This design was run with modified .lib files in place of the original ASAP7 PDK's. Gate delays, capacitances and power were changed (see the excerpt below), so these are not the results of the original ASAP7. The PDK's .lef, .gds and wire RC files are unchanged.

File: src/rtl/regfile_np_if.sv
// Register-file access bundle: packed read ports, single write port and status.
// The datapath drives it as master; regfile_np is the slave.
interface regfile_np_if #(
  parameter int unsigned DATA_W = 32,
  parameter int unsigned ADDR_W = 5,
  parameter int unsigned NUM_RD = 2
) ();
  logic [NUM_RD*ADDR_W-1:0] rd_addr;
  logic [NUM_RD*DATA_W-1:0] rd_data;
  logic                     RegWrite;
  logic [ADDR_W-1:0]        write_reg;
  logic [DATA_W-1:0]        write_data;
  logic                     ready;
  logic                     wr_lost;

  modport master (
    output rd_addr, RegWrite, write_reg, write_data,
    input  rd_data, ready, wr_lost
  );

  modport slave (
    input  rd_addr, RegWrite, write_reg, write_data,
    output rd_data, ready, wr_lost
  );
endinterface

File: src/rtl/regfile_np.sv
// Multi-read-port register file with r0 hardwired to zero and a post-reset scrub.
// Define REGFILE_BYPASS_EN to forward the in-flight write to matching read ports.
module regfile_np #(
  parameter int unsigned DATA_W = 32,
  parameter int unsigned ADDR_W = 5,
  parameter int unsigned NUM_RD = 2
) (
  input logic         clk,
  input logic         rst_n,
  regfile_np_if.slave bus
);

  localparam int unsigned DEPTH = 2 ** ADDR_W;

  typedef enum logic {StScrub, StRun} state_e;

  state_e              state_q;
  logic [ADDR_W-1:0]   scrub_cnt_q;
  logic                ready_q;
  logic                wr_lost_q;
  logic [DATA_W-1:0]   mem_q [DEPTH];

  logic                      wr_en;
  logic [ADDR_W-1:0]         rd_a;
  logic [NUM_RD*DATA_W-1:0]  rd_data_c;

  assign wr_en = ready_q && bus.RegWrite && (bus.write_reg != '0);

  always_ff @(posedge clk or negedge rst_n) begin
    if (!rst_n) begin
      state_q     <= StScrub;
      scrub_cnt_q <= '0;
      ready_q     <= 1'b0;
      wr_lost_q   <= 1'b0;
    end else begin
      // Any write attempt before the scrub finishes is dropped, r0 included.
      if (bus.RegWrite && !ready_q) begin
        wr_lost_q <= 1'b1;
      end
      case (state_q)
        StScrub: begin
          scrub_cnt_q <= scrub_cnt_q + ADDR_W'(1);
          if (&scrub_cnt_q) begin
            state_q <= StRun;
            ready_q <= 1'b1;
          end
        end
        StRun: begin
          ready_q <= 1'b1;
        end
        default: begin
          state_q <= StScrub;
          ready_q <= 1'b0;
        end
      endcase
    end
  end

  // Array has no reset; the scrub zeroes it one entry per edge instead.
  always_ff @(posedge clk) begin
    if (state_q == StScrub) begin
      mem_q[scrub_cnt_q] <= '0;
    end else if (wr_en) begin
      mem_q[bus.write_reg] <= bus.write_data;
    end
  end

  always_comb begin
    rd_data_c = '0;
    rd_a      = '0;
    for (int unsigned i = 0; i < NUM_RD; i++) begin
      rd_a = bus.rd_addr[i*ADDR_W +: ADDR_W];
      if (rd_a == '0) begin
        rd_data_c[i*DATA_W +: DATA_W] = '0;
      end else if (!ready_q) begin
        rd_data_c[i*DATA_W +: DATA_W] = '0;
`ifdef REGFILE_BYPASS_EN
      end else if (wr_en && (bus.write_reg == rd_a)) begin
        rd_data_c[i*DATA_W +: DATA_W] = bus.write_data;
`endif
      end else begin
        rd_data_c[i*DATA_W +: DATA_W] = mem_q[rd_a];
      end
    end
  end

  assign bus.rd_data = rd_data_c;
  assign bus.ready   = ready_q;
  assign bus.wr_lost = wr_lost_q;

endmodule

File: src/flat_wrapper.sv
// flat-port wrapper written by rule: the top's interface ports become plain ports
module regfile_np_flat 
#(
  parameter int unsigned DATA_W = 32,
  parameter int unsigned ADDR_W = 5,
  parameter int unsigned NUM_RD = 2
)
  (clk, rst_n, bus_rd_addr, bus_RegWrite, bus_write_reg, bus_write_data, bus_rd_data, bus_ready, bus_wr_lost);
  regfile_np_if #(.DATA_W(DATA_W), .ADDR_W(ADDR_W), .NUM_RD(NUM_RD)) bus_i ();
  input logic clk;
  input logic rst_n;
  input wire logic [$bits(bus_i.rd_addr)-1:0] bus_rd_addr;
  input wire logic [$bits(bus_i.RegWrite)-1:0] bus_RegWrite;
  input wire logic [$bits(bus_i.write_reg)-1:0] bus_write_reg;
  input wire logic [$bits(bus_i.write_data)-1:0] bus_write_data;
  output wire logic [$bits(bus_i.rd_data)-1:0] bus_rd_data;
  output wire logic [$bits(bus_i.ready)-1:0] bus_ready;
  output wire logic [$bits(bus_i.wr_lost)-1:0] bus_wr_lost;
  assign bus_i.rd_addr = bus_rd_addr;
  assign bus_i.RegWrite = bus_RegWrite;
  assign bus_i.write_reg = bus_write_reg;
  assign bus_i.write_data = bus_write_data;
  assign bus_rd_data = bus_i.rd_data;
  assign bus_ready = bus_i.ready;
  assign bus_wr_lost = bus_i.wr_lost;
  regfile_np #(.DATA_W(DATA_W), .ADDR_W(ADDR_W), .NUM_RD(NUM_RD)) u_core (.clk(clk), .rst_n(rst_n), .bus(bus_i));
endmodule
File: config.mk
export PLATFORM = asap7
export DESIGN_NAME = regfile_np_flat
export DESIGN_NICKNAME = d
export VERILOG_FILES = /design/src/rtl/regfile_np_if.sv /design/src/rtl/regfile_np.sv /design/src/flat_wrapper.sv
export SDC_FILE = /design/constraint.sdc
export NUM_CORES = 1
export LEC_CHECK = 0
export BC_NLDM_LIB_FILES = /design/modified/asap7sc7p5t_AO_RVT_FF_nldm_211120.lib /design/modified/asap7sc7p5t_INVBUF_RVT_FF_nldm_220122.lib /design/modified/asap7sc7p5t_OA_RVT_FF_nldm_211120.lib /design/modified/asap7sc7p5t_SIMPLE_RVT_FF_nldm_211120.lib /design/modified/asap7sc7p5t_SEQ_RVT_FF_nldm_220123.lib
export BUFFER_PORTS_ARGS = -buffer_cell BUFx2_ASAP7_75t_R
export CAP_MARGIN = 20
export CORE_UTILIZATION = 25
export CORNER = BC
export CTS_BUF_LIST = BUFx2_ASAP7_75t_R BUFx4_ASAP7_75t_R BUFx8_ASAP7_75t_R
export DETAILED_ROUTE_END_ITERATION = 16
export PLACE_DENSITY = 0.43
export SLEW_MARGIN = 20
export SYNTH_ARGS = -nofsm -noshare
export SYNTH_HDL_FRONTEND = slang
export SYNTH_SLANG_ARGS = --single-unit
File: constraint.sdc
# times in ps, capacitances in fF
create_clock -name clk -period 345 [get_ports clk]
set_clock_uncertainty 15 [all_clocks]
set_input_delay 103.5 -clock clk [delete_from_list [all_inputs] [get_ports clk]]
set_output_delay 103.5 -clock clk [all_outputs]
set_load 2 [all_outputs]
File: asap7_excerpts/config.mk
# Excerpt of asap7/config.mk
# The design's config.mk overrides what is set with ?=.
export DONT_USE_CELLS          = *x1p*_ASAP7* *xp*_ASAP7*
export DONT_USE_CELLS          += SDF* ICG*
export IO_PLACER_H             ?= M4
export IO_PLACER_V             ?= M5
export MIN_ROUTING_LAYER       ?= M2
export MIN_CLK_ROUTING_LAYER   ?= M4
export MAX_ROUTING_LAYER       ?= M7
File: asap7_excerpts/tech.lef
# Excerpt of asap7/lef/asap7_tech_1x_201209.lef
LAYER M2
  TYPE ROUTING ;
  DIRECTION HORIZONTAL ;
  WIDTH 0.018 ;
  PITCH 0.045 0.036 ;
END M2
LAYER M3
  TYPE ROUTING ;
  DIRECTION VERTICAL ;
  PITCH 0.036 ;
  WIDTH 0.018 ;
END M3
LAYER M4
  TYPE ROUTING ;
  DIRECTION HORIZONTAL ;
  PITCH 0.048 ;
  WIDTH 0.024 ;
END M4
LAYER M5
  TYPE ROUTING ;
  DIRECTION VERTICAL ;
  PITCH 0.048 ;
  WIDTH 0.024 ;
END M5
LAYER M6
  TYPE ROUTING ;
  DIRECTION HORIZONTAL ;
  PITCH 0.064 ;
  WIDTH 0.032 ;
END M6
LAYER M7
  TYPE ROUTING ;
  DIRECTION VERTICAL ;
  PITCH 0.064 ;
  WIDTH 0.032 ;
  TYPE ROUTING ;
  DIRECTION VERTICAL ;
END M7
# Excerpt of asap7/lef/asap7sc7p5t_28_R_1x_220121a.lef
SITE asap7sc7p5t
  CLASS CORE ;
  SIZE 0.054 BY 0.270 ;
END asap7sc7p5t
File: asap7_excerpts/setRC.tcl
# Excerpt of asap7/setRC.tcl
# Resistance in kohm and capacitance in fF, per um of wire. Final timing uses extracted values instead.
set_layer_rc -layer M2 -resistance 4.62311E-02 -capacitance 1.84542E-01
set_layer_rc -layer M3 -resistance 3.63251E-02 -capacitance 1.53955E-01
set_layer_rc -layer M4 -resistance 2.03083E-02 -capacitance 1.89434E-01
set_layer_rc -layer M5 -resistance 1.93005E-02 -capacitance 1.71593E-01
set_layer_rc -layer M6 -resistance 1.18619E-02 -capacitance 1.76146E-01
set_layer_rc -layer M7 -resistance 1.25311E-02 -capacitance 1.47030E-01
set_wire_rc -signal -resistance 3.23151E-02 -capacitance 1.73323E-01
set_wire_rc -clock -resistance 5.13971E-02 -capacitance 1.44549E-01
File: asap7_excerpts/modified/cells.lib
/* modified .lib: these are not the original PDK's values */
/* Excerpt of the modified library that the flow read. It holds, for a selection of cell families,
   the type with the most instances after synthesis (run 1). It also covers part of the worst setup
   path after layout (run 1). Delay tables are given for some arcs of that path, cut to the rows and
   columns near its slews and loads. Where several tables fit an arc's edges, the slowest sets its
   delay; tables that set no delay on this path are left out. Further tables are examples, with
   their first few index points only. Units and nominal conditions, the same in each file, are given
   once. Other cells, attributes and tables are omitted. */
/* /design/modified/asap7sc7p5t_AO_RVT_FF_nldm_211120.lib (modified) */
library (asap7sc7p5t_AO_RVT_FF_nldm_211120) {
  delay_model : table_lookup;
  capacitive_load_unit (1,ff);
  leakage_power_unit : "1pW";
  time_unit : "1ps";
  voltage_unit : "1V";
  nom_voltage : 0.77;
  lu_table_template (delay_template_7x7_x1) {
    variable_1 : input_net_transition;
    variable_2 : total_output_net_capacitance;
  }
  cell (AO21x1_ASAP7_75t_R) {
    area : 0.08748;
    leakage_power () {
      value : 83.6554;
    }
    pin (Y) {
      direction : output;
      function : "(A1 * A2) + (B)";
      timing () {
        related_pin : "B";
        timing_sense : positive_unate;
        timing_type : combinational;
        when : "(!A1 * A2)";
        cell_fall (delay_template_7x7_x1) {
          index_1 ("5, 10, 20");
          index_2 ("0.72, 1.44");
          values ( \
            "10.0406, 11.5032", \
            "10.7875, 12.2512", \
            "12.1868, 13.6651" \
          );
        }
      }
    }
    pin (A1) {
      direction : input;
      capacitance : 0.533207;
    }
    pin (A2) {
      direction : input;
      capacitance : 0.545389;
    }
    pin (B) {
      direction : input;
      capacitance : 0.545638;
    }
  }
}
/* /design/modified/asap7sc7p5t_INVBUF_RVT_FF_nldm_220122.lib (modified) */
library (asap7sc7p5t_INVBUF_RVT_FF_nldm_211120) {
  lu_table_template (delay_template_7x7_x1) {
    variable_1 : input_net_transition;
    variable_2 : total_output_net_capacitance;
  }
  cell (BUFx12f_ASAP7_75t_R) {
    area : 0.26244;
    pin (Y) {
      direction : output;
      function : "A";
      timing () {
        related_pin : "A";
        timing_sense : positive_unate;
        timing_type : combinational;
        cell_fall (delay_template_7x7_x1) {
          index_1 ("5, 10, 20, 40");
          index_2 ("5.76, 11.52, 23.04");
          values ( \
            "10.5367, 12.0391, 14.5456", \
            "11.9151, 13.4186, 15.9441", \
            "14.5036, 16.0187, 18.5592", \
            "18.2529, 19.8456, 22.4703" \
          );
        }
      }
    }
    pin (A) {
      direction : input;
      capacitance : 2.13343;
    }
  }
  cell (BUFx2_ASAP7_75t_R) {
    area : 0.0729;
    leakage_power () {
      value : 134.817;
    }
    pin (Y) {
      direction : output;
      function : "A";
    }
    pin (A) {
      direction : input;
      capacitance : 0.473174;
    }
  }
  cell (BUFx3_ASAP7_75t_R) {
    area : 0.08748;
    pin (Y) {
      direction : output;
      function : "A";
      timing () {
        related_pin : "A";
        timing_sense : positive_unate;
        timing_type : combinational;
        cell_rise (delay_template_7x7_x1) {
          index_1 ("10, 20");
          index_2 ("1.44, 2.88, 5.76");
          values ( \
            "11.2899, 12.7087, 15.1914", \
            "13.6099, 15.0457, 17.5392" \
          );
        }
      }
    }
    pin (A) {
      direction : input;
      capacitance : 0.568681;
    }
  }
  cell (INVx1_ASAP7_75t_R) {
    area : 0.04374;
    leakage_power () {
      value : 37.1825;
    }
    pin (Y) {
      direction : output;
      function : "!A";
      timing () {
        related_pin : "A";
        timing_sense : negative_unate;
        timing_type : combinational;
        cell_rise (delay_template_7x7_x1) {
          index_1 ("5, 10, 20");
          index_2 ("0.72, 1.44, 2.88");
          values ( \
            "2.93439, 4.05016, 6.235", \
            "3.76945, 5.00027, 7.17527", \
            "4.95121, 6.58612, 9.16235" \
          );
        }
      }
    }
    pin (A) {
      direction : input;
      capacitance : 0.499113;
    }
  }
}
/* /design/modified/asap7sc7p5t_OA_RVT_FF_nldm_211120.lib (modified) */
library (asap7sc7p5t_OA_RVT_FF_nldm_211120) {
  lu_table_template (delay_template_7x7_x1) {
    variable_1 : input_net_transition;
    variable_2 : total_output_net_capacitance;
  }
  power_lut_template (power_template_7x7_x1) {
    variable_1 : input_transition_time;
    variable_2 : total_output_net_capacitance;
  }
  cell (OA211x2_ASAP7_75t_R) {
    area : 0.11664;
    leakage_power () {
      value : 151.621;
    }
    pin (Y) {
      direction : output;
      function : "(A1 * B * C) + (A2 * B * C)";
      timing () {
        related_pin : "A1";
        timing_sense : positive_unate;
        timing_type : combinational;
        cell_rise (delay_template_7x7_x1) {
          index_1 ("5, 10");
          index_2 ("1.44, 2.88, 5.76");
          values ( \
            "14.7128, 16.9051, 20.5258", \
            "15.7918, 17.9113, 21.5494" \
          );
        }
      }
      internal_power () {
        related_pin : "C";
        when : "(!A1 * A2 * B)";
        rise_power (power_template_7x7_x1) {
          index_1 ("5, 10");
          index_2 ("1.44, 2.88, 5.76");
          values ( \
            "0.312014, 0.32017, 0.332725", \
            "0.30912, 0.317001, 0.329663" \
          );
        }
      }
    }
    pin (A1) {
      direction : input;
      capacitance : 0.378816;
    }
    pin (A2) {
      direction : input;
      capacitance : 0.399293;
    }
    pin (B) {
      direction : input;
      capacitance : 0.305912;
    }
    pin (C) {
      direction : input;
      capacitance : 0.313083;
    }
  }
}
/* /design/modified/asap7sc7p5t_SIMPLE_RVT_FF_nldm_211120.lib (modified) */
library (asap7sc7p5t_SIMPLE_RVT_FF_nldm_250407) {
  lu_table_template (delay_template_7x7) {
    variable_1 : input_net_transition;
    variable_2 : total_output_net_capacitance;
  }
  power_lut_template (power_template_7x7) {
    variable_1 : input_transition_time;
    variable_2 : total_output_net_capacitance;
  }
  cell (AND2x2_ASAP7_75t_R) {
    area : 0.08748;
    cell_leakage_power : 93.2173;
    leakage_power () {
      value : 93.2173;
    }
    pin (Y) {
      direction : output;
      function : "(A * B)";
      timing () {
        related_pin : "B";
        timing_sense : positive_unate;
        timing_type : combinational;
        cell_fall (delay_template_7x7) {
          index_1 ("5, 10");
          index_2 ("1.44, 2.88");
          values ( \
            "11.7007, 13.585", \
            "13.0801, 14.9645" \
          );
        }
      }
    }
    pin (A) {
      direction : input;
      capacitance : 0.593803;
    }
    pin (B) {
      direction : input;
      capacitance : 0.605862;
    }
  }
  cell (AND3x1_ASAP7_75t_R) {
    area : 0.08748;
    pin (Y) {
      direction : output;
      function : "(A * B * C)";
      timing () {
        related_pin : "C";
        timing_sense : positive_unate;
        timing_type : combinational;
        cell_rise (delay_template_7x7) {
          index_1 ("5, 10, 20, 40");
          index_2 ("0.72, 1.44, 2.88");
          values ( \
            "14.3929, 16.5811, 20.3209", \
            "14.9554, 17.1396, 20.8815", \
            "15.9622, 18.1537, 21.9057", \
            "17.4129, 19.6657, 23.4814" \
          );
        }
      }
    }
    pin (A) {
      direction : input;
      capacitance : 0.685988;
    }
    pin (B) {
      direction : input;
      capacitance : 0.643069;
    }
    pin (C) {
      direction : input;
      capacitance : 0.677688;
    }
  }
  cell (AND3x2_ASAP7_75t_R) {
    area : 0.10206;
    pin (Y) {
      direction : output;
      function : "(A * B * C)";
      timing () {
        related_pin : "C";
        timing_sense : positive_unate;
        timing_type : combinational;
        cell_rise (delay_template_7x7) {
          index_1 ("5, 10");
          index_2 ("2.88, 5.76");
          values ( \
            "19.9845, 24.0661", \
            "20.5665, 24.6503" \
          );
        }
      }
    }
    pin (A) {
      direction : input;
      capacitance : 0.686832;
    }
    pin (B) {
      direction : input;
      capacitance : 0.642952;
    }
    pin (C) {
      direction : input;
      capacitance : 0.677794;
    }
  }
  cell (NAND2x1_ASAP7_75t_R) {
    area : 0.08748;
    cell_leakage_power : 100.771;
    leakage_power () {
      value : 100.771;
    }
    pin (Y) {
      direction : output;
      function : "(!A) + (!B)";
      timing () {
        related_pin : "A";
        timing_sense : negative_unate;
        timing_type : combinational;
        cell_rise (delay_template_7x7) {
          index_1 ("5, 10, 20");
          index_2 ("0.72, 1.44");
          values ( \
            "6.7468, 8.48876", \
            "8.17276, 9.92513", \
            "10.696, 12.7811" \
          );
        }
      }
      internal_power () {
        related_pin : "B";
        rise_power (power_template_7x7) {
          index_1 ("5, 10");
          index_2 ("0.72, 1.44");
          values ( \
            "0.341869, 0.373774", \
            "0.311805, 0.339486" \
          );
        }
      }
    }
    pin (A) {
      direction : input;
      capacitance : 1.13293;
    }
    pin (B) {
      direction : input;
      capacitance : 1.13458;
    }
  }
  cell (NOR2x1_ASAP7_75t_R) {
    area : 0.08748;
    cell_leakage_power : 34.4047;
    leakage_power () {
      value : 34.4047;
    }
    pin (Y) {
      direction : output;
      function : "(!A * !B)";
      timing () {
        related_pin : "A";
        timing_sense : negative_unate;
        timing_type : combinational;
        cell_rise (delay_template_7x7) {
          index_1 ("5, 10");
          index_2 ("0.72, 1.44");
          values ( \
            "3.84408, 4.91434", \
            "4.53456, 5.63898" \
          );
        }
      }
    }
    pin (A) {
      direction : input;
      capacitance : 0.762608;
    }
    pin (B) {
      direction : input;
      capacitance : 0.772933;
    }
  }
  cell (OR3x1_ASAP7_75t_R) {
    area : 0.08748;
    cell_leakage_power : 70.6225;
    leakage_power () {
      value : 70.6225;
    }
    pin (Y) {
      direction : output;
      function : "(A) + (B) + (C)";
    }
    pin (A) {
      direction : input;
      capacitance : 0.653695;
    }
    pin (B) {
      direction : input;
      capacitance : 0.613187;
    }
    pin (C) {
      direction : input;
      capacitance : 0.646268;
    }
  }
  cell (OR5x1_ASAP7_75t_R) {
    area : 0.11664;
    pin (Y) {
      direction : output;
      function : "(A) + (B) + (C) + (D) + (E)";
      timing () {
        related_pin : "B";
        timing_sense : positive_unate;
        timing_type : combinational;
        cell_rise (delay_template_7x7) {
          index_1 ("5, 10, 20, 40");
          index_2 ("1.44, 2.88");
          values ( \
            "9.02777, 11.3878", \
            "9.96327, 12.3289", \
            "11.6045, 13.9725", \
            "13.8434, 16.2364" \
          );
        }
      }
    }
    pin (A) {
      direction : input;
      capacitance : 0.56734;
    }
    pin (B) {
      direction : input;
      capacitance : 0.522478;
    }
    pin (C) {
      direction : input;
      capacitance : 0.520474;
    }
    pin (D) {
      direction : input;
      capacitance : 0.52088;
    }
    pin (E) {
      direction : input;
      capacitance : 0.561649;
    }
  }
  cell (TIEHIx1_ASAP7_75t_R) {
    area : 0.04374;
    cell_leakage_power : 0.916737;
    leakage_power () {
      value : 0.916737;
    }
    pin (H) {
      direction : output;
      function : "1";
    }
  }
  cell (XNOR2x2_ASAP7_75t_R) {
    area : 0.16038;
    cell_leakage_power : 126.579;
    leakage_power () {
      value : 126.579;
    }
    pin (Y) {
      direction : output;
      function : "(A * B) + (!A * !B)";
      timing () {
        related_pin : "A";
        timing_sense : non_unate;
        timing_type : combinational;
        cell_rise (delay_template_7x7) {
          index_1 ("5, 10, 20");
          index_2 ("1.44, 2.88");
          values ( \
            "12.4412, 13.8016", \
            "13.1344, 14.4981", \
            "14.3477, 15.7097" \
          );
        }
      }
    }
    pin (A) {
      direction : input;
      capacitance : 0.790035;
    }
    pin (B) {
      direction : input;
      capacitance : 0.740468;
    }
  }
}
/* /design/modified/asap7sc7p5t_SEQ_RVT_FF_nldm_220123.lib (modified) */
library (asap7sc7p5t_SEQ_RVT_FF_nldm_220123) {
  lu_table_template (delay_template_7x7) {
    variable_1 : input_net_transition;
    variable_2 : total_output_net_capacitance;
  }
  power_lut_template (passive_power_template_7x1) {
    variable_1 : input_transition_time;
  }
  cell (DFFHQNx1_ASAP7_75t_R) {
    area : 0.2916;
    leakage_power () {
      value : 110.01;
    }
    pin (QN) {
      direction : output;
      function : "IQN";
      timing () {
        related_pin : "CLK";
        timing_sense : non_unate;
        timing_type : rising_edge;
        cell_rise (delay_template_7x7) {
          index_1 ("5, 10, 20");
          index_2 ("0.72, 1.44, 2.88");
          values ( \
            "30.3794, 33.3776, 38.2796", \
            "31.795, 34.7574, 39.665", \
            "34.1025, 37.1025, 42.0036" \
          );
        }
      }
    }
    pin (CLK) {
      direction : input;
      capacitance : 0.459369;
      internal_power () {
        when : "(!D * !QN)";
        fall_power (passive_power_template_7x1) {
          index_1 ("5, 10, 20");
          values ( \
            "0.905123, 0.897817, 0.891314" \
          );
        }
      }
    }
    pin (D) {
      direction : input;
      capacitance : 0.546788;
    }
    ff (IQN,IQNN) {
      clocked_on : "CLK";
      next_state : "!D";
    }
  }
}
The following results are with the modified .lib, not the original.
# ---- Cells and area after synthesis (run 1), for the excerpt's cell types
# cell_type count total_area_um2
set synth_cells_by_type {}
lappend synth_cells_by_type {NAND2x1 1352 118.273}
lappend synth_cells_by_type {DFFHQNx1 1024 298.598}
lappend synth_cells_by_type {OA211x2 822 95.878}
lappend synth_cells_by_type {AO21x1 733 64.123}
lappend synth_cells_by_type {BUFx2 597 43.521}
lappend synth_cells_by_type {INVx1 530 23.182}
lappend synth_cells_by_type {NOR2x1 463 40.503}
lappend synth_cells_by_type {AND2x2 228 19.945}
lappend synth_cells_by_type {AND3x1 199 17.409}
lappend synth_cells_by_type {OR3x1 145 12.685}
lappend synth_cells_by_type {BUFx3 101 8.835}
lappend synth_cells_by_type {OR5x1 76 8.865}
lappend synth_cells_by_type {BUFx12f 9 2.362}
lappend synth_cells_by_type {XNOR2x2 4 0.642}
lappend synth_cells_by_type {AND3x2 1 0.102}
lappend synth_cells_by_type {TIEHIx1 1 0.044}
lappend synth_cells_by_type {{other types (23)} 951 105.749}
lappend synth_cells_by_type {total 7236 860.716}

# ---- Slew, load and delay along the final worst setup path (run 1)
# Extracted parasitics: loads include the wires, and delays are computed at the effective capacitance, not at the whole load.
dict set report layout_launch {
  kind {in2out}
  port_arrival_ps 103.5
}
# cell_type arc edges input_wire_delay_ps in_slew_ps load_cap_fF arc_delay_ps
set layout_arcs {}
lappend layout_arcs {BUFx12f {A -> Y} {fall -> fall} 0.2 0.5 15.54 8.7}
lappend layout_arcs {BUFx12f {A -> Y} {fall -> fall} 10.1 33.2 13.49 17.2}
lappend layout_arcs {BUFx12f {A -> Y} {fall -> fall} 2.4 12.8 15.54 12.3}
lappend layout_arcs {BUFx12f {A -> Y} {fall -> fall} 9.4 30.9 8.58 16.9}
lappend layout_arcs {AND2x2 {B -> Y} {fall -> fall} 1.6 9.3 0.68 11.9}
lappend layout_arcs {AO21x1 {B -> Y} {fall -> fall} 0.1 4.9 1.06 10.7}
lappend layout_arcs {AOI22x1 {B1 -> Y} {fall -> rise} 0.1 6.1 0.81 6.6}
lappend layout_arcs {AND3x1 {C -> Y} {rise -> rise} 0.1 11.5 1.25 16.7}
lappend layout_arcs {OR5x1 {B -> Y} {rise -> rise} 0.2 10.5 1.80 10.5}
lappend layout_arcs {AND3x2 {C -> Y} {rise -> rise} 0.4 8.8 3.25 20.5}
lappend layout_arcs {BUFx3 {A -> Y} {rise -> rise} 1.3 14.5 5.08 14.9}
dict set report layout_path_end {
  t_arrival_ps 278.2
  required_ps 226.5
  path_slack_ps -51.7
}

The following results are with the modified .lib, not the original.
==> results of run 1 <==
## cell usage after synthesis, drive strengths merged
| cell | number | share of area, % |
|---|---|---|
| AND2 | 228 | 2.3 |
| AND3 | 200 | 2.0 |
| AND4 | 38 | 0.45 |
| AND5 | 1 | 0.014 |
| AO21 | 733 | 7.4 |
| AO221 | 4 | 0.068 |
| AO31 | 1 | 0.027 |
| AO32 | 7 | 0.095 |
| AO33 | 4 | 0.068 |
| AOI21 | 7 | 0.095 |
| AOI211 | 10 | 0.20 |
| AOI22 | 81 | 1.4 |
| AOI221 | 1 | 0.024 |
| BUF | 739 | 6.9 |
| DFFASRHQN | 8 | 0.35 |
| DFFHQN | 1024 | 35 |
| INV | 530 | 2.7 |
| NAND2 | 1352 | 14 |
| NAND3 | 3 | 0.071 |
| NOR2 | 463 | 4.7 |
| OA21 | 662 | 7.8 |
| OA211 | 822 | 11 |
| OA33 | 3 | 0.051 |
| OAI21 | 2 | 0.027 |
| OAI22 | 1 | 0.017 |
| OR2 | 18 | 0.18 |
| OR3 | 145 | 1.5 |
| OR4 | 67 | 0.79 |
| OR5 | 77 | 1.0 |
| TIEHI | 1 | 0.0051 |
| XNOR2 | 4 | 0.075 |
## worst max-delay path, stage by stage
cell     delay, ps
BUFx12f          9
BUFx12f         17
BUFx12f         12
BUFx12f         17
AND2x2          12
AO21x1          11
AOI22x1          7
AND3x1          17
OR5x1           10
AND3x2          21
BUFx3           15
## layout by cell type (no fill, tap or decap), drive strengths merged, types with 8 or more instances in the layout
master	instances
INV	575
AO21	733
AOI22	81
NOR2	463
AND3	200
OA211	822
DFFHQN	1024
DFFASRHQN	8
OR3	145
AOI211	10
AND4	38
OR4	67
OA21	662
TIEHI	8
NAND2	1352
OR2	18
OR5	77
AND2	228
BUF	1202
## per-stage QoR
stage | power (mW) | hold slack, ps | cell area (sq um)
5_1_grt | 13.9 | 13.3 | 987
4_1_cts | 13.6 | 5.25 | 977
6_report | 13.6 | 12.6 | 987
3_3_place_gp | 9.24 | 12.4 | 910
3_5_place_dp | 9.24 | 12.3 | 910
2_1_floorplan | 8.69 | 11.5 | 866
## routing by layer
layer	vias to the layer above	global-route usage, %	wire (microns)
M1	25500	-	-
M4	458	2.72	3230
M5	0	1.81	829
M6	0	0	0
M7	-	0	0
M3	4710	20.3	15500
M2	42100	25.8	14100
## layout make-up
type / count / area [sq um]
Inverter: 530 / 23.4
Multi-Input combinational cell: 4934 / 479
Tap cell: 653 / 19.0
Clock buffer: 199 / 30.4
Fill cell: 15500 / 2450
Timing Repair Buffer: 1003 / 131
Clock inverter: 45 / 2.95
Sequential cell: 1032 / 302
Tie cell: 8 / 0.350
## cell families (layout without fill, tap and decap cells)
kind of cell | Yosys count | in the layout
AOI/OAI and AO/OA | 2338 | 2338
xor gates and xnor gates | 4 | 4
buffers and inverters | 1269 | 1777
DFF | 1032 | 1032
other | 1 | 8
and+or+nand+nor | 2592 | 2592
## repair_timing
action	4_1_cts	5_1_grt
endpoints found under the hold margin	8	0
pin swaps	96	95
hold buffers	1	0
setup buffers	59	45
endpoints found under the setup margin	64	64
cloned	52	21
gates resized for setup	447	129
## state kept, by name (all words and copies together) (netlist names)
register	cells
u_core.mem_q	1024
u_core.scrub_cnt_q	5
u_core.bus.ready	1
u_core.bus.wr_lost	1
u_core.state_q	1
## power breakdown
group | switching, mW | total (mW) | internal (mW)
sequential | 0.309 | 6.52 | 6.21
clock | 1.66 | 4.24 | 2.58
combinational | 1.08 | 2.86 | 1.78
## worst paths after layout
kind                                     start                    end  slack [ps]
hold / removal             u_core.mem_q[0][25]    u_core.mem_q[0][25]          13
hold reg to reg            u_core.mem_q[0][25]    u_core.mem_q[0][25]          13
setup / recovery                bus_rd_addr[5]        bus_rd_data[56]         -52
min in group asynchronous                rst_n         u_core.state_q          24
max in group asynchronous                rst_n  u_core.scrub_cnt_q[4]         281
setup reg to reg                u_core.state_q   u_core.mem_q[19][25]          71
==> out/qor.csv, run 1 <==
stage;metric;value;unit
floorplanning;initial core utilization;25.1;%
route;WL per Instance;4.01;microns
synthesis;Synth Area per Inst;0.119;sq um
timing;Final setup viols;64;
placement;IO buf count;115;
timing;Worst-Margin Slew;143;ps
timing;setup repair after global routing missed its margin;true;
worst_setup_path;Worst setup EP type;output port;
worst_setup_path;CP startpoint kind;input pin;
clock_tree;worst skew pair latency;79;ps
power;Leak Pwr;835;nW
timing;Highest Clock Rate;2.52;GHz
floorplanning;core footprint;0.00344;sq mm
timing;Fin. Hold Viols;0;
floorplanning;Core Rows;217;
timing;Final Max Slew Viols;0;
clock_tree;Num CTS Buffers;153;
placement;placed insts;7995;
route;vias;72800;
floorplanning;die area;0.00368;sq mm
synthesis;adder-cell share of the synthesized area;0;%
synthesis;YS warnings;1;
floorplanning;width of the die;60.7;microns
cells_and_area;Area growth, synth to finish;14.7;%
synthesis;mapped cell area;861;sq um
placement;GPL Wtd Cong;0.590;
route;1st-pass router iterations;5;
route;Iteration-0 DRC Markers;1589;
route;drt drc;0;
clock_tree;cell chosen for the clock root;BUFx8;
timing;fin crit share;115;%
cells_and_area;fraction of layout cells with a size suffix above 1;39.3;%
global_routing;vias in the first global route;59700;
worst_setup_path;Reg2Reg Depth;8;
clock_tree;CTS clock-pin slew for the worst setup and hold paths;9;ps
clock_tree;CTS max path bufs;4;
job;# Max-Cap Violations;0;
route;Routed Antenna Nets;0;
status;failing checks;negative setup slack;
cells_and_area;number of diodes;0;
status;outcome;finished, violations left;
power;maximum vdd drop;4500;uV
clock_tree;clock sinks;1032;
worst_setup_path;crit-path max FO;7;
floorplanning;Die Y;60.7;microns
timing;final worst slack;-51.7;ps
global_routing;global route total overflow;0;
global_routing;first-pass GRT wire length;44500;microns
global_routing;pin count of the biggest net entering global routing;34;
route;final WL;33700;microns
synthesis;gate count of the mapped netlist;7236;
worst_setup_path;Setup CP Type;input pin to output port;
cells_and_area;fin util;28.7;%
route;vias per cell;8.66;
clock_tree;TritonCTS clock tree;done;
global_routing;GRT Util Overall;10.4;%
placement;pre-CTS WS;-53.6;ps
clock_tree;H-tree depth;4;
synthesis;Seq/Total Area, Yosys;35.0;%
synthesis;Synth cell types;39;
synthesis;flop and latch count out of synthesis;1032;
floorplanning;Ports;116;
timing;min Tclk post-route;397;ps
cells_and_area;Post-Layout Cell Count;8404;
worst_setup_path;WP data arrival;278;ps
timing;setup TNS;-2769;ps
synthesis;largest family of logic cells by synthesized area;compound AO/OA/AOI/OAI gates;
worst_setup_path;critical path required time;227;ps
cells_and_area;final-stage net count;7712;
synthesis;post-synthesis compound-gate area fraction;28.5;%
min_path;Hold Crit Class;register to register;
min_path;Hold Crit Depth;1;
power;PwrDens;13800;mW/mm^2
synthesis;synthesized-area fraction occupied by and/or/nand/nor cells;26.8;%
synthesis;xor-xnor portion of the synthesized cell area;0.0745;%
placement;HPWL after DPL;23100;microns
timing;Slew HR;55.2;%
(Power assumes the default switching activity.)
==> run 2: changes to the inputs <==
CELL_PAD_IN_SITES_DETAIL_PLACEMENT = 0   (was default)
CELL_PAD_IN_SITES_GLOBAL_PLACEMENT = 1   (was default)
PLACE_DENSITY = 0.51   (was 0.43)
The following results are with the modified .lib, not the original.
==> run 2 against run 1 <==
Compared with the run above:
- the run still ends with negative setup slack unresolved
- combinational power barely moved
- first-iteration DRC count rose by 1.2%
- final area barely moved
- sequential cell count did not move
- cell count fell by 0.18%
- sequential power barely moved
- critical path depth rose by 1
- count of clock-buffer cells in the layout rose by 17
- core utilization barely moved
- wire length rose by 0.19%
- critical path type unchanged
- largest cell class unchanged
==> out/qor.csv, run 2 (same netlist as run 1, synthesis figures left out) <==
stage;metric;value;unit;change
status;outcome;finished, violations left;;unchanged
status;failing checks;negative setup slack;;unchanged
floorplanning;initial core utilization;25.1;%;unchanged
power;Psw;3.04;mW;was 3.06 mW
placement;IO buf count;115;;unchanged
cells_and_area;fraction of layout cells with a size suffix above 1;39.2;%;was 39.3%
global_routing;first-pass GRT wire length;44600;microns;was 44500 microns
cells_and_area;biggest regs;u_core.mem_q (1024), u_core.scrub_cnt_q (5);;unchanged
timing;Worst-Margin Slew;109;ps;was 143 ps
floorplanning;Ports;116;;unchanged
timing;final worst slack;-51.6;ps;was -51.7 ps
worst_setup_path;Setup CP Type;input pin to output port;;unchanged
timing;Min Hold Slack;12.5;ps;was 12.6 ps
power;Leak Pwr;839;nW;was 835 nW
worst_setup_path;Worst setup EP type;output port;;unchanged
timing;Highest Clock Rate;2.52;GHz;about the same
clock_tree;clock sinks;1032;;unchanged
power;Switching Share;22.2;%;was 22.4%
cells_and_area;Area growth, synth to finish;14.8;%;was 14.7%
power;sequential share of power;47.7;%;was 47.9%
power;Total Power;13.7;mW;was 13.6 mW
clock_tree;Num CTS Buffers;153;;unchanged
route;drt drc;0;;unchanged
timing;min Tclk post-route;397;ps;about the same
timing;fin crit share;115;%;about the same
placement;HPWL after DPL;23400;microns;was 23100 microns
timing;setup repair after global routing missed its margin;true;;unchanged
route;vias;72700;;was 72800
worst_setup_path;WP data arrival;278;ps;about the same
min_path;Hold Crit Class;register to register;;unchanged
timing;Final setup viols;64;;unchanged
clock_tree;cell chosen for the clock root;BUFx8;;unchanged
clock_tree;worst skew pair latency;80;ps;was 79 ps
cells_and_area;number of diodes;0;;unchanged
cells_and_area;fin util;28.8;%;was 28.7%
worst_setup_path;crit-path max FO;8;;was 7
cells_and_area;most frequent cells in the layout;NAND2x1, DFFHQNx1, OA211x2;;unchanged
cells_and_area;max reg flops;1024;;unchanged
route;WL per Instance;4.03;microns;was 4.01 microns
route;1st-pass router iterations;4;;was 5
floorplanning;width of the die;60.7;microns;unchanged
power;Internal;10.6;mW;about the same
cells_and_area;Fill cells;15700;;was 15500
worst_setup_path;critical path required time;227;ps;about the same
power;Clk pwr share;31.4;%;was 31.1%
worst_setup_path;CP startpoint kind;input pin;;unchanged
global_routing;pin count of the biggest net entering global routing;36;;was 34
clock_tree;CTS max path bufs;4;;unchanged
clock_tree;CTS clock-pin slew for the worst setup and hold paths;9;ps;about the same
timing;Final Max Slew Viols;0;;unchanged
route;final WL;33800;microns;was 33700 microns
timing;Slew HR;66.0;%;was 55.2%
timing;Fin. Hold Viols;0;;unchanged
clock_tree;TritonCTS clock tree;done;;unchanged
power;PwrDens;13900;mW/mm^2;was 13800 mW/mm^2
global_routing;vias in the first global route;59600;;was 59700
route;Routed Antenna Nets;0;;unchanged
cells_and_area;Top reg by flops;u_core.mem_q;;unchanged
floorplanning;Die Y;60.7;microns;unchanged
placement;GPL Wtd Cong;0.590;;about the same
global_routing;global route total overflow;0;;unchanged
route;Iteration-0 DRC Markers;1608;;was 1589
floorplanning;Core Rows;217;;unchanged
power;maximum vdd drop;4900;uV;was 4500 uV
floorplanning;die area;0.00368;sq mm;unchanged
cells_and_area;final-stage net count;7699;;was 7712
floorplanning;core footprint;0.00344;sq mm;unchanged
power;combinational power share;20.9;%;was 21.0%
clock_tree;H-tree depth;4;;unchanged
job;# Max-Cap Violations;0;;unchanged
cells_and_area;most common cell after layout, fill and taps aside;NAND2x1;;unchanged
global_routing;GRT Util Overall;10.4;%;about the same
route;vias per cell;8.67;;was 8.66
run 2: changes by cell type in the layout (fill, tap and decap cells not counted), sizes merged:
cell | before | now
AND2 | 228 | 229
INV | 575 | 556
BUF | 1202 | 1205
run 2: stage by stage:
stage	setup WS, ps	cells	TNS, ps	cell area [sq um]
3_5_place_dp	-53.5	7977	-2810	909
4_1_cts	-43.7	8291	-2266	970
6_report	-51.6	8389	-2755	988
2_1_floorplan	-0.615	7243	-9.19	866
5_1_grt	-53.6	8389	-2993	988
3_3_place_gp	-57.2	7977	-2904	909
run 2: cell type report:
type / instances / area (sq um) / share of cell area (%)
inverters: 530 / 23.5 / 2.38
clock buffers: 216 / 31.9 / 3.23
flip-flops and latches: 1032 / 302 / 30.5
multi-input cells: 4935 / 480 / 48.6
well taps: 653 / 19.0 / 1.93
clock inverters: 26 / 1.68 / 0.170
tie cells: 8 / 0.350 / 0.0354
repair buffers: 989 / 130 / 13.1
run 2: power groups by stage:
stage	sequential, mW	clock, mW	combinational [mW]
2_1_floorplan	6.62	0	2.06
3_3_place_gp	6.66	0	2.57
3_5_place_dp	6.66	0	2.58
4_1_cts	6.53	4.33	2.75
5_1_grt	6.54	4.51	2.96
6_report	6.52	4.30	2.86
run 2: routing by layer:
metal  global-route usage [%]  wire length, microns
M7                          0                     6
M6                          0                     1
M5                       1.57                   701
M4                       2.58                  2990
M3                       20.6                 15800
M2                       25.8                 14300
run 2: path summary, 6_finish.rpt:
kind                                          start             endpoint  slack (ps)  cells after the start
worst max register to register       u_core.state_q  u_core.mem_q[3][19]          62                      7
worst min-delay path            u_core.mem_q[0][28]  u_core.mem_q[0][28]          13                      1
worst min register to register  u_core.mem_q[0][28]  u_core.mem_q[0][28]          13                      1
max in group asynchronous                     rst_n   u_core.bus.wr_lost         261                      4
worst max-delay path                 bus_rd_addr[0]      bus_rd_data[28]         -52                     12
min in group asynchronous                     rst_n       u_core.state_q          28                      3
run 2: repair_timing:
action	CTS	global route
hold endpoints to repair	8	0
gates cloned	24	24
setup buffers	46	93
gates resized for setup	389	211
hold buffers	3	0
pin swaps	55	129
setup endpoints to repair	64	64
run 2: worst max-delay path: stages:
cell,delay (ps)
BUFx12f,8
BUFx6f,12
BUFx12f,10
BUFx12f,11
BUFx12f,16
BUFx12f,12
NAND2x1,4
OA211x2,19
OR4x1,21
AO21x1,11
AO21x2,14
BUFx6f,12
